File: src/rtl/ifetch_pkg.sv
// Shared types and constants for the instruction fetch front-end.
// Also provides a word-alignment helper used when loading the PC.
package ifetch_pkg;

  localparam int          INSTR_W          = 32;
  localparam logic [31:0] PC_INC           = 32'd4;
  localparam logic [31:0] DEFAULT_RESET_PC = 32'h0000_3000;

  typedef enum logic [1:0] {
    IDLE    = 2'd0,
    REQ     = 2'd1,
    DELIVER = 2'd2
  } state_e;

  function automatic logic [31:0] word_align(input logic [31:0] addr);
    return {addr[31:2], 2'b00};
  endfunction

endpackage

File: src/rtl/ifetch_timeout.sv
// Wait-cycle counter for an outstanding fetch request.
// tc_o is high once LIMIT-1 cycles without ack have already elapsed.
module ifetch_timeout #(
  parameter int LIMIT = 16
) (
  input  logic clk,
  input  logic rst,
  input  logic clr_i,
  input  logic inc_i,
  output logic tc_o
);

  localparam int CW = (LIMIT > 2) ? $clog2(LIMIT) : 1;

  logic [CW-1:0] count_q;

  always_ff @(posedge clk or posedge rst) begin
    if (rst) begin
      count_q <= '0;
    end else if (clr_i) begin
      count_q <= '0;
    end else if (inc_i) begin
      count_q <= count_q + CW'(1);
    end
  end

  assign tc_o = (count_q == CW'(LIMIT - 1));

endmodule

File: src/rtl/ifetch_unit.sv
// Instruction fetch front-end: owns the PC, reads instruction memory over
// req/ack, and strobes IRWr for one cycle. Optional timeout: IFETCH_TIMEOUT_EN.
module ifetch_unit
  import ifetch_pkg::*;
#(
  parameter logic [31:0] RESET_PC       = DEFAULT_RESET_PC,
  parameter int          TIMEOUT_CYCLES = 16
) (
  input  logic               clk,
  input  logic               rst,
  input  logic               fetch_go,
  input  logic               pc_ld,
  input  logic [31:0]        pc_ld_val,
  output logic [31:0]        im_addr,
  output logic               im_req,
  input  logic               im_ack,
  input  logic [INSTR_W-1:0] im_rdata,
  output logic [INSTR_W-1:0] im_dout,
  output logic               IRWr,
  output logic [31:0]        pc,
  output logic [31:0]        pc_plus4,
  output logic               busy,
  output logic               fetch_err
);

  state_e              state_q;
  logic [31:0]         pc_q;
  logic [31:0]         im_addr_q;
  logic                im_req_q;
  logic [INSTR_W-1:0]  im_dout_q;
  logic                irwr_q;
  logic                fetch_err_q;
  logic [31:0]         pc_inc_d;
  logic                timeout_hit;

  if (TIMEOUT_CYCLES < 2 || RESET_PC[1:0] != 2'b00) begin : g_bad_cfg
    $error("ifetch_unit: TIMEOUT_CYCLES must be >= 2 and RESET_PC word aligned");
  end

`ifdef IFETCH_TIMEOUT_EN
  logic timeout_tc;

  // Counter is held clear outside REQ, so it restarts on every entry.
  ifetch_timeout #(
    .LIMIT (TIMEOUT_CYCLES)
  ) u_timeout (
    .clk   (clk),
    .rst   (rst),
    .clr_i (state_q != REQ),
    .inc_i ((state_q == REQ) && !im_ack),
    .tc_o  (timeout_tc)
  );

  assign timeout_hit = (state_q == REQ) && !im_ack && timeout_tc;
`else
  assign timeout_hit = 1'b0;
`endif

  assign pc_inc_d = pc_q + PC_INC;

  always_ff @(posedge clk or posedge rst) begin
    if (rst) begin
      state_q     <= IDLE;
      pc_q        <= RESET_PC;
      im_addr_q   <= RESET_PC;
      im_req_q    <= 1'b0;
      im_dout_q   <= '0;
      irwr_q      <= 1'b0;
      fetch_err_q <= 1'b0;
    end else begin
      irwr_q      <= 1'b0;
      fetch_err_q <= 1'b0;
      case (state_q)
        IDLE: begin
          // A redirect takes priority over a fetch request in the same cycle.
          if (pc_ld) begin
            pc_q <= word_align(pc_ld_val);
          end else if (fetch_go) begin
            state_q   <= REQ;
            im_req_q  <= 1'b1;
            im_addr_q <= pc_q;
          end
        end
        REQ: begin
          if (im_ack) begin
            im_dout_q <= im_rdata;
            pc_q      <= pc_inc_d;
            im_req_q  <= 1'b0;
            irwr_q    <= 1'b1;
            state_q   <= DELIVER;
          end else if (timeout_hit) begin
            im_req_q    <= 1'b0;
            fetch_err_q <= 1'b1;
            state_q     <= IDLE;
          end
        end
        DELIVER: begin
          state_q <= IDLE;
        end
        default: begin
          state_q <= IDLE;
        end
      endcase
    end
  end

  assign im_addr   = im_addr_q;
  assign im_req    = im_req_q;
  assign im_dout   = im_dout_q;
  assign IRWr      = irwr_q;
  assign pc        = pc_q;
  assign pc_plus4  = pc_inc_d;
  assign busy      = (state_q != IDLE);
  assign fetch_err = fetch_err_q;

endmodule

File: config.mk
export PLATFORM = ihp-sg13g2
export DESIGN_NAME = ifetch_unit
export DESIGN_NICKNAME = d
export VERILOG_FILES = /design/src/rtl/ifetch_pkg.sv /design/src/rtl/ifetch_timeout.sv /design/src/rtl/ifetch_unit.sv
export SDC_FILE = /design/constraint.sdc
export NUM_CORES = 1
export LEC_CHECK = 0
export BUFFER_PORTS_ARGS = -buffer_cell sg13g2_buf_2
export CAP_MARGIN = 20
export CORE_MARGIN = 25
export CORE_UTILIZATION = 55
export DETAILED_ROUTE_END_ITERATION = 6
export PLACE_DENSITY = 0.92
export SLEW_MARGIN = 20
export SYNTH_ARGS = -nofsm -noshare
export SYNTH_HDL_FRONTEND = slang
export SYNTH_SLANG_ARGS = --single-unit
File: constraint.sdc
create_clock -name clk -period 4.5 [get_ports clk]
set_clock_uncertainty 0.15 [all_clocks]
set_input_delay 1.35 -clock clk [delete_from_list [all_inputs] [get_ports clk]]
set_output_delay 1.35 -clock clk [all_outputs]
set_load 0.005 [all_outputs]
== After elaboration in Yosys (flattened, before gate mapping) ==
Index checks and enable logic that the tools add are counted.
Word-level totals
  register bits: 100
  input port bits: 69
  word-level logic and storage cells: 34
  output and inout bits: 132
Operators by class
  bitwise operators: 1
  multiplexer cells: 13
  reduce and logical (&&, ||, !) cells: 8
  $add $sub $neg: 1
  equality and inequality tests: 5
Operators with widths (number)
  32-bit 2-to-1 mux: 2
  32-bit one-hot mux with 2 select lines: 1
  32-bit by 3-bit adder with 32-bit output, second input constant: 1
  3-bit AND reduction: 3
  2-bit != test, second input constant: 4
  2-bit 2-to-1 mux: 3
  1-bit 2-to-1 mux: 5
  2-bit one-hot mux with 2 select lines: 1
  4-bit AND reduction: 1
  2-bit nonzero test: 2
  2-bit by 1-bit equality test with 1-bit output, second input constant: 1
  2-bit zero test: 1
  1-bit one-hot mux with 2 select lines: 1
  2-bit AND reduction: 1
  1-bit NOT: 1

== Depth between registers and ports, before layout ==
Gate-level depths: netlist of run 1.
  depth after elaboration: 3
  gate-level depth with buffers: 9
  mapped depth without buffers: 6

== Worst setup path after synthesis of run 1 ==
No wires, ideal clock.
  path type: flip-flop to output port
  from: reg pc_q[4], in the netlist pc[4]
  to: out pc_plus4[30]
  path buffers: 3
  cell stages (with the launch flop): 9
  data arrival time: 1.177 ns
  required time: 3.000 ns
  slack: 1.823 ns
  cell sequence: dfrbpq_1 -> buf_4 -> and4_1 -> buf_4 -> nand4_1 -> buf_4 -> nor3_2 -> nand4_1 -> xnor2_1
On the way
  word-level cells in the longest chain between the ends: 1
Ends and longest elaborated chain
  start: declaration: line ifetch_unit.sv:27  | logic [31:0] pc_q;
  start signal: assignment: line ifetch_unit.sv:77  | pc_q <= word_align(pc_ld_val);
  start signal: assignment: line ifetch_unit.sv:87  | pc_q <= pc_inc_d;
  32-bit by 3-bit adder with 32-bit output: line ifetch_unit.sv:59  | assign pc_inc_d = pc_q + PC_INC;
  end: declaration: line ifetch_unit.sv:21  | output logic [31:0] pc_plus4,
No other way between the ends.

== Worst setup path in the final report of run 1 ==
Ends and elaborated chain as after synthesis.

==> reports/results.tsv, run 1 <==
metric	value	unit
Metal2 Wirelength	11300	um
share of cells above drive strength 1	0.310	
TNS Setup	0	ns
fin nets	762	
Filler cells	709	
Residual DRC	0	
Metal4 GRT Util	0.000287	
XOR/XNOR Fraction of Synth Area	0.0474	
Final Cycle Share	0.795	
Worst R2R Setup Slack	2.47	ns
Slew HR	0.829	
clock transition at the registers of the reported paths	0.03	ns
CP max-delay cell	nand4_1	
Critical Path Source Type	flop	
CTS Buffer Depth	2	
htree depth	4	
top-area cell type share of the netlist area	0.529	
GRT overflow	0	
# Max-Cap Violations	0	
1st-iter DRT viols	277	
Boundary Pins	201	
later-pin clock latency in the skew report	0.33	ns
Row Count	33	
Die Width	177	um
GRT busiest layer	Metal2	
class of the worst hold path	reg -> reg	
crit path capture	pc_plus4[30]	
Top cell by count, worst path	nand4_1	
CTS Sinks	96	
Synth Warn #	1	
grt Metal3 use	0.158	
Worst Path Arrival	2.08	ns
post-CTS sizing	0	
CTS Hold Bufs	0	
vias in the first global route	4483	
synthesized area per cell	18.6	sq um
TAP cells	0	
Fmax achieved	279	MHz
Post-Layout Cell Count	691	
number of synthesized register bits	96	
die area	0.0314	sq mm
FF-to-FF path depth	5	
PortBufs	191	
Metal2 Resource Use GR	0.234	
crit path from	pc[4]	
delay of the slowest critical-path stage	0.43	ns
root buf cell	buf_4	
n_diodes	0	
Required @ worst endpoint	3.00	ns
reg-to-reg startpoint	pc[4]	
via density per instance	6.24	
Compound-Gate Fraction of Synth Area	0.0843	
via count	4315	
max-fanout violation count	1	
CP Cell Sequence	and4_1 -> nand4_1 -> nor3_2 -> nand4_1 -> xnor2_1 -> buf_2	
total global-route track usage	0.0961	
CP endpoint kind	primary output	
dpl cells	674	
Synth Instances	478	
first-pass GRT wire length	33600	um
Post CTS Setup Buffer Count	0	
Detailed Place HPWL	18300	um
Synth Flop Type	dfrbpq_1	
height of the die	177	um
reg2reg end	pc[30]	
CP max FO	8	
Metal4 wire length	703	um
largest net degree at the start of global routing	17	
synthesized cell area	0.00888	sq mm
area share of and/or/nand/nor cells after synthesis	0.162	
P&R area growth vs syn	22.9	%
CTS tree	done	
drt wl/cell	32.7	um
final hold viol count	0	
total CTS buffers	17	
fin crit period	3.58	ns
cell taking the most area after synthesis	dfrbpq_1	
post-synthesis sequential area ratio	0.529	
status	complete, but fails checks	
mux contribution to synthesized area	0.104	
Max VDD drop	0.00408	V
remaining antenna violation count	0	
Slew @ Worst Pin	0.430	ns
DRT Wirelength	22600	um
static leakage	0.382	uW
Core Area	0.0157	sq mm
largest family of logic cells by synthesized area	simple AND/OR/NAND/NOR gates	
DRT Pass-1 Iters	4	
failing checks	fanout limit	
Synth area leaders	dfrbpq_1 53%, mux2_1 10%, o21ai_1 4.5%, xnor2_1 3.8%, buf_1 2.9%	
initial antenna violation count	0	
pwr dens	303	mW/mm^2
RSZ-0062 raised after global routing	no	
GPL Wtd Cong	0.612	
Crit Path Class	reg -> out	
Metal3 routed wirelength	10600	um
count of pins over their slew limit	0	
Starting Density	0.564	
Setup violations, final	0	
synth unique cells	35	
[flip-flops by register name (all words and copies together) (netlist names)]
register and flops:
IRWr 1, im_addr 30, im_dout 32, im_req 1, pc 30, state_q 2
[per-stage QoR]
step	hold WS (ns)	util	setup WS [ns]	total power [uW]	area, sq um
floorplan	0.113	-	1.14	2310	8930
global placement	0.121	0.669	1.30	2790	10500
detailed placement	0.127	0.669	1.32	2840	10500
CTS	0.137	0.693	0.951	3330	10900
global route	0.150	0.693	0.751	3480	10900
finish	0.138	0.693	0.921	3310	10900
[routing by layer]
layer / part of all wire / vias up
Metal1: - / 2146
Metal4: 0.031 / 0
Metal3: 0.47 / 121
Metal5: 0 / -
Metal2: 0.50 / 2048
[power breakdown]
part,internal (uW),switching (uW)
Combinational,508,468
Clock,268,210
Sequential,1650,198
[placed cells by master, fill, tap and decap left out]
cell type,n
a21oi_1,6
nand3b_1,6
and4_2,1
buf_2,191
nor2_1,18
a22oi_1,11
nor3_2,1
nor4_1,9
and3_1,4
nand4_1,15
and2_1,5
or4_2,1
or4_1,7
mux2_2,1
inv_1,22
nand2_2,1
nand2_1,35
dfrbpq_1,96
mux2_1,50
buf_4,1
buf_8,16
xor2_1,6
or2_1,3
nand3_1,21
tielo,7
a21o_1,7
nand2b_1,10
a221oi_1,6
nor3_1,8
nor4_2,1
xnor2_1,23
nor2b_1,3
o21ai_1,44
and4_1,2
buf_1,53
[Yosys cell counts (4+ instances only)]
master,count
nand3_1,21
xor2_1,6
o21ai_1,44
buf_4,9
or4_1,7
nor3_1,8
nand2b_1,10
a22oi_1,11
nand3b_1,6
a221oi_1,6
buf_2,6
dfrbpq_1,96
nand4_1,15
a21oi_1,6
nor4_1,9
nor2_1,18
mux2_1,50
and2_1,5
buf_1,36
inv_1,22
and3_1,4
a21o_1,7
xnor2_1,23
nand2_1,35
[critical path, delay by kind of cell, from the launching register on]
| family | cells | cell delay, ns |
|---|---|---|
| XOR/XNOR | 1 | 0.14 |
| buffers and inverters | 1 | 0.09 |
| flip-flops | 1 | 0.28 |
| AND/OR/NAND/NOR | 4 | 1.24 |
[cell type report]
class	count	area [sq um]	area share
timing repair buffer	244	2120	0.194
sequential	96	4700	0.431
clock buffer	17	392	0.0359
inverter	22	120	0.0110
tie	7	50.8	0.00465
multi-input combinational	305	3540	0.324
[logic make-up (layout without fill, tap and decap cells)]
family,Yosys count,count (layout)
compound gates,74,74
xor+xnor,29,29
buf+inv,76,283
flops,96,96
mux,51,51
other cells,1,7
simple gates,151,151
[worst min path at each step]
stage                     slack, ns  cells after the start   startpoint           to
final                          0.14                      2  im_addr[11]  im_addr[11]
after global routing           0.15                      2  im_addr[15]  im_addr[15]
after CTS                      0.14                      2  im_addr[11]  im_addr[11]
after detailed placement       0.13                      2  im_addr[11]  im_addr[11]
after global placement         0.12                      2  im_addr[19]  im_addr[19]
after floorplan                0.11                      2  im_addr[12]  im_addr[12]
No activity file was read; power rests on OpenSTA's default activity.
==> inputs of run 2 (changes only) <==
--- a/config.mk
+++ b/config.mk
@@ -5,12 +5,13 @@
 export SDC_FILE = /design/constraint.sdc
 export NUM_CORES = 1
 export LEC_CHECK = 0
+export ABC_AREA = 1
 export BUFFER_PORTS_ARGS = -buffer_cell sg13g2_buf_2
 export CAP_MARGIN = 20
 export CORE_MARGIN = 25
-export CORE_UTILIZATION = 55
+export CORE_UTILIZATION = 44
 export DETAILED_ROUTE_END_ITERATION = 6
-export PLACE_DENSITY = 0.92
+export PLACE_DENSITY = 0.81
 export SLEW_MARGIN = 20
 export SYNTH_ARGS = -nofsm -noshare
 export SYNTH_HDL_FRONTEND = slang
==> constraint.sdc (replaced) <==
create_clock -name clk -period 3.2 [get_ports clk]
set_clock_uncertainty 0.15 [all_clocks]
set_input_delay 0.96 -clock clk [delete_from_list [all_inputs] [get_ports clk]]
set_output_delay 0.96 -clock clk [all_outputs]
set_load 0.005 [all_outputs]
==> run 2 against run 1 <==
- the flow finishes with violations (fanout limit, setup timing)
- clock power rose by 39%
- combinational power rose by 13%
- largest power group unchanged
- highest routed layer is now Metal5
- routed wire length fell by 4.7%
- count of clock-buffer cells in the layout did not move
- synthesized cell count fell by 7.7%
- sequential share of layout area rose by 2.0 points
- cell area fell by 4.3%
- critical endpoint is now pc_plus4[31]
==> reports/results.tsv, run 2 <==
metric	value	unit	change
DRT Wirelength	21600	um	-4.7%
top layer used by detailed routing	Metal5		
sw frac	0.248		-0.0168
Metal2 Wirelength	12500	um	+11%
root buf cell	buf_4		
total global-route track usage	0.0834		-0.0127
# Max-Cap Violations	0		unchanged
GPL Wtd Cong	0.575		-6.1%
Slew @ Worst Pin	0.344	ns	-0.0857 ns
CTS Hold Bufs	0		unchanged
max-fanout violation count	1		unchanged
Row Count	35		+6.1%
Synth Warn #	1		unchanged
Worst Path Buf+Inv	3		+2
Setup Slack @ Placement	-0.00637	ns	-1.33 ns
cell taking the most area after synthesis	dfrbpq_1		
later-pin clock latency in the skew report	0.33	ns	about the same
vias in the first global route	4082		-8.9%
via count	4082		-5.4%
Synth Flop Type	dfrbpq_1		
Synth Instances	441		-7.7%
P&R area growth vs syn	32.0	%	
status	complete, but fails checks		
number of synthesized register bits	96		unchanged
Starting Density	0.448		-0.116
class of the worst hold path	reg -> reg		
die area	0.0339	sq mm	+8.1%
Boundary Pins	201		unchanged
final worst slack	-0.135	ns	-1.06 ns
Detailed Place HPWL	17600	um	-3.8%
Comb pwr share	0.266		-0.029
Die Width	184	um	+4.0%
via density per instance	5.85		-6.3%
CTS Buffer Depth	2		unchanged
first-pass GRT wire length	31300	um	-6.9%
drt wl/cell	30.9	um	-5.7%
TAP cells	0		unchanged
remaining antenna violation count	0		unchanged
Residual DRC	0		unchanged
Core Area	0.0177	sq mm	+12%
RSZ-0062 raised after global routing	yes		
max FFs per register	32		unchanged
fin crit period	3.34	ns	
total power	4120	uW	+25%
Max VDD drop	0.00951	V	+130%
most common cell after layout, fill and taps aside	buf_2		
largest net degree at the start of global routing	17		unchanged
fin nets	769		+0.92%
Worst Path Arrival	2.23	ns	+0.15 ns
Required @ worst endpoint	2.09	ns	-0.91 ns
pwr dens	395	mW/mm^2	+30%
clock group share of total power	0.161		+0.016
Synth area leaders	dfrbpq_1 59%, o21ai_1 8.9%, mux2_1 7.6%, nand2_1 5.6%, inv_1 3.9%		
clock transition at the registers of the reported paths	0.04	ns	about the same
CP Cell Sequence	nand2_2 -> nor3_2 -> nand4_1 -> nor3_2 -> nand4_1 -> nor3_2 -> nand4_1 -> buf_2 -> nor3_2 -> nand3_1 -> buf_4 -> nor3_2 -> nand3_1 -> nand2_1 -> buf_2		
Net Switching	1020	uW	+17%
Critical Path Source Type	flop		
final hold viol count	0		unchanged
Metal4 wire length	756	um	+7.5%
share of cells above drive strength 1	0.327		+0.0170
synthesized cell area	0.00792	sq mm	-11%
CTS tree	done		
Fmax achieved	300	MHz	
n_diodes	0		unchanged
internal cell power	3100	uW	+28%
GRT overflow	0		unchanged
synth unique cells	21		-40%
post-synthesis sequential area ratio	0.594		+0.0647
Sequential Power Share	0.573		+0.013
initial antenna violation count	0		unchanged
CP max-delay cell	dfrbpq_2		
synthesized area per cell	18.0	sq um	-3.4%
1st-iter DRT viols	252		-9.0%
most instantiated cells after synthesis	96 x dfrbpq_1, 78 x o21ai_1, 61 x nand2_1		
PortBufs	191		unchanged
height of the die	184	um	+4.0%
DRT Pass-1 Iters	4		unchanged
delay of the slowest critical-path stage	0.19	ns	-0.24 ns
Final Cycle Share	1.04		
commonest cells after routing, fill and taps aside	194 x buf_2, 93 x dfrbpq_1, 78 x o21ai_1, 67 x buf_1, 59 x nand2_1		
top-count cell post-synth	dfrbpq_1		
final core occ	0.592		-0.101
top-area cell type share of the netlist area	0.594		+0.0647
CP endpoint kind	primary output		
Metal3 routed wirelength	8300	um	-22%
Top Family by Delay on Critical Path	simple AND/OR/NAND/NOR gates		
Top cell by count, worst path	nor3_2		
Crit Path Class	reg -> out		
Slew HR	0.863		+0.0342
failing checks	fanout limit, setup timing		
CTS Sinks	96		unchanged
hold slack	0.140	ns	+0.00210 ns
total CTS buffers	17		unchanged
CP max FO	4		-4
Setup violations, final	4		+4
TNS Setup	-0.441	ns	-0.441 ns
count of pins over their slew limit	0		unchanged
static leakage	0.515	uW	+35%
htree depth	4		unchanged
==> run 2: cell types whose count changed in the layout (fill, tap and decap cells not counted), sizes merged, moves of 18 or more <==
| cell | before | now |
|---|---|---|
| o21ai | 44 | 78 |
| mux2 | 51 | 33 |
| inv | 22 | 56 |
| buf | 261 | 280 |
| nand2 | 36 | 62 |
| a21oi | 6 | 29 |
==> run 2: worst paths after layout <==
path                       slack (ns)           end  cells past startpoint  startpoint
max in group asynchronous        1.49         pc[8]                      5         rst
min in group asynchronous        0.93        pc[17]                      3         rst
min reg2reg                      0.14    im_addr[8]                      2  im_addr[8]
min                              0.14    im_addr[8]                      2  im_addr[8]
max                             -0.14  pc_plus4[31]                     15       pc[3]
max reg2reg                      0.87        pc[31]                     18       pc[3]
==> run 2: kinds of logic (layout without fill, tap and decap cells) <==
group,after synthesis,in the layout,synth area share
other,1,7,0.000917
XOR/XNOR,19,19,0.0348
multiplexers,33,33,0.0756
AO/OA/AOI/OAI,114,114,0.132
buffers and inverters,85,336,0.0653
AND/OR/NAND/NOR,93,93,0.0970
flip-flops,96,96,0.594
==> run 2: final cells by class <==
class | instances | area [sq um]
Fill cell | 948 | 7200
Timing Repair Buffer | 263 | 2280
Tie cell | 7 | 50.8
Inverter | 56 | 307
Sequential cell | 96 | 4710
Clock buffer | 17 | 392
Multi-Input combinational cell | 259 | 2710
==> run 2: metal layers <==
metal	vias to the layer above	track usage
Metal5	-	0
Metal4	4	0.00133
Metal3	142	0.113
Metal2	1900	0.233
Metal1	2036	-
==> run 2: per-stage QoR <==
step / area [sq um] / instances
after global placement: 9860 / 661
after CTS: 10400 / 691
after floorplan: 7960 / 447
after global routing: 10500 / 698
after detailed placement: 9860 / 661
final: 10500 / 698
==> run 2: tightest hold or removal path, cell delays in order (launching register included) <==
cell and delay, ns:
dfrbpq_1 0.18, nand2_1 0.04, o21ai_1 0.04
==> run 2: power by group through the flow <==
stage	sequential (uW)	clock, uW	combinational, uW
after global placement	2360	0	1060
after global routing	2400	723	1200
final	2360	663	1100
after detailed placement	2380	0	1080
after floorplan	2360	0	440
after CTS	2360	679	1110
==> run 2: repair_timing <==
item	in CTS	in global routing
gates resized for setup	8	3
endpoints found under the setup margin	10	12
pin swaps	11	11
setup buffers	13	7
==> inputs of run 3 (changes only) <==
--- a/config.mk
+++ b/config.mk
@@ -9,9 +9,10 @@
 export BUFFER_PORTS_ARGS = -buffer_cell sg13g2_buf_2
 export CAP_MARGIN = 20
 export CORE_MARGIN = 25
-export CORE_UTILIZATION = 44
+export CORE_UTILIZATION = 45
+export CTS_BUF_LIST = sg13g2_buf_4
 export DETAILED_ROUTE_END_ITERATION = 6
-export PLACE_DENSITY = 0.81
+export PLACE_DENSITY = 0.83
 export SLEW_MARGIN = 20
 export SYNTH_ARGS = -nofsm -noshare
 export SYNTH_HDL_FRONTEND = slang
==> run 3 against run 2 <==
- clock power is 33% lower
- register-to-register slack worse by 0.94 ns
- cell area about the same
- the flow still finishes with violations (fanout limit, setup timing)
- sequential power hardly changed
- sequential share of layout area about the same
- hold slack better by 0.0035 ns
- combinational power increased by 4%
==> reports/results.tsv, run 3 (synthesized netlist as in run 2, its figures left out) <==
metric	value	unit	change
CTS Hold Bufs	0		unchanged
later-pin clock latency in the skew report	0.29	ns	-0.04 ns
Boundary Pins	201		unchanged
# Max-Cap Violations	0		unchanged
Top cell by count, worst path	buf_1		
CTS Buffer Depth	2		unchanged
Post-Layout Cell Count	717		+2.7%
fin nets	788		+2.5%
P&R area growth vs syn	32.1	%	about the same
CP endpoint kind	flop		
failing checks	fanout limit, setup timing		
Critical Path Source Type	flop		
count of pins over their slew limit	0		unchanged
first-pass GRT wire length	31000	um	-1.1%
static leakage	0.472	uW	-8.5%
max FFs per register	32		unchanged
GRT overflow	0		unchanged
CP max FO	4		unchanged
max-fanout violation count	1		unchanged
CTS tree	done		
total CTS buffers	17		unchanged
most common cell after layout, fill and taps aside	buf_2		
fin crit period	3.27	ns	-0.0622 ns
die area	0.0334	sq mm	-1.6%
Die Width	183	um	-0.81%
DRT Pass-1 Iters	5		+1
GPL Wtd Cong	0.572		-0.47%
n_diodes	0		unchanged
final hold viol count	0		unchanged
final worst slack	-0.0732	ns	+0.0622 ns
htree depth	4		unchanged
remaining antenna violation count	0		unchanged
class of the worst hold path	reg -> reg		
TNS Setup	-0.284	ns	+0.157 ns
Worst Path Arrival	3.28	ns	+1.05 ns
Slew @ Worst Pin	0.297	ns	-0.0475 ns
Fmax achieved	306	MHz	+1.9%
total global-route track usage	0.0837		+0.000303
Crit Path Class	reg -> reg		
height of the die	183	um	-0.81%
via density per instance	5.76		-1.6%
largest net degree at the start of global routing	17		unchanged
clock transition at the registers of the reported paths	0.05	ns	about the same
commonest cells after routing, fill and taps aside	194 x buf_2, 92 x dfrbpq_1, 86 x buf_1, 78 x o21ai_1, 58 x nand2_1		
dpl cells	660		-0.15%
Starting Density	0.467		+0.0182
Detailed Place HPWL	17500	um	-1.0%
delay of the slowest critical-path stage	0.20	ns	about the same
via count	4128		+1.1%
CP max-delay cell	dfrbpq_2		
status	complete, but fails checks		
Setup violations, final	6		+2
Row Count	34		-2.9%
Required @ worst endpoint	3.21	ns	+1.12 ns
Max VDD drop	0.00315	V	-67%
Residual DRC	0		unchanged
CTS Sinks	96		unchanged
vias in the first global route	4092		+0.24%
drt wl/cell	30.0	um	-3.0%
initial antenna violation count	0		unchanged
share of cells above drive strength 1	0.326		about the same
DRT Wirelength	21500	um	-0.35%
1st-iter DRT viols	241		-4.4%
root buf cell	buf_4		
TAP cells	0		unchanged
pwr dens	376	mW/mm^2	-4.8%
Core Area	0.0170	sq mm	-3.9%
RSZ-0062 raised after global routing	yes		
PortBufs	191		unchanged
Slew HR	0.882		+0.0189
Final Cycle Share	1.02		-0.0194
==> run 3: cell count changes in the layout (fill, tap and decap cells not counted), sizes merged <==
cell and change:
buf +19
==> run 3: report_power, final <==
part | switching [uW] | internal (uW) | total, uW
Combinational | 581 | 555 | 1140
Sequential | 166 | 2190 | 2350
Clock | 246 | 194 | 441
==> run 3: path summary, 6_finish.rpt <==
kind	start	to	slack, ns	cells after the start
min reg2reg	im_addr[8]	im_addr[8]	0.14	2
max in group asynchronous	rst	pc[7]	1.36	5
min	im_addr[8]	im_addr[8]	0.14	2
min in group asynchronous	rst	im_dout[9]	0.88	2
max	pc[4]	pc[27]	-0.07	32
max reg2reg	pc[4]	pc[27]	-0.07	32
==> run 3: cell type report <==
cell class,instances,area [sq um]
clock buffer,17,247
inverter,56,308
fill,897,6510
sequential,96,4710
tie,7,50.8
multi-input combinational,259,2730
timing repair buffer,282,2410
==> run 3: what timing repair did <==
action | CTS | global route
cloned | 0 | 0
setup endpoints to repair | 10 | 15
pin swaps | 12 | 17
resized for setup | 10 | 10
setup buffers | 25 | 22
==> run 3: worst max-delay path: cells and delay by family (launching register included) <==
kind	cells	cell delay [ns]
DFF	1	0.20
and+or+nand+nor	8	1.00
AOI/OAI and AO/OA	2	0.18
xor gates and xnor gates	1	0.11
buffers and inverters	21	1.50
==> run 3: routing by layer <==
layer	wire (um)	track usage	up-vias
Metal1	-	-	2067
Metal2	12400	0.231	1919
Metal3	8240	0.115	140
Metal4	835	0.00187	2
Metal5	1	0	-
==> run 3: stage by stage <==
step | hold WS, ns | setup WS, ns | total power (uW) | util | instance area (sq um)
floorplan | 0.118 | -0.0127 | 2800 | - | 7960
global placement | 0.127 | 0.0397 | 3410 | 0.581 | 9850
detailed placement | 0.133 | -0.0298 | 3450 | 0.581 | 9850
CTS | 0.146 | -0.174 | 3910 | 0.608 | 10300
global route | 0.159 | -0.289 | 4140 | 0.616 | 10500
finish | 0.143 | -0.0732 | 3930 | 0.616 | 10500
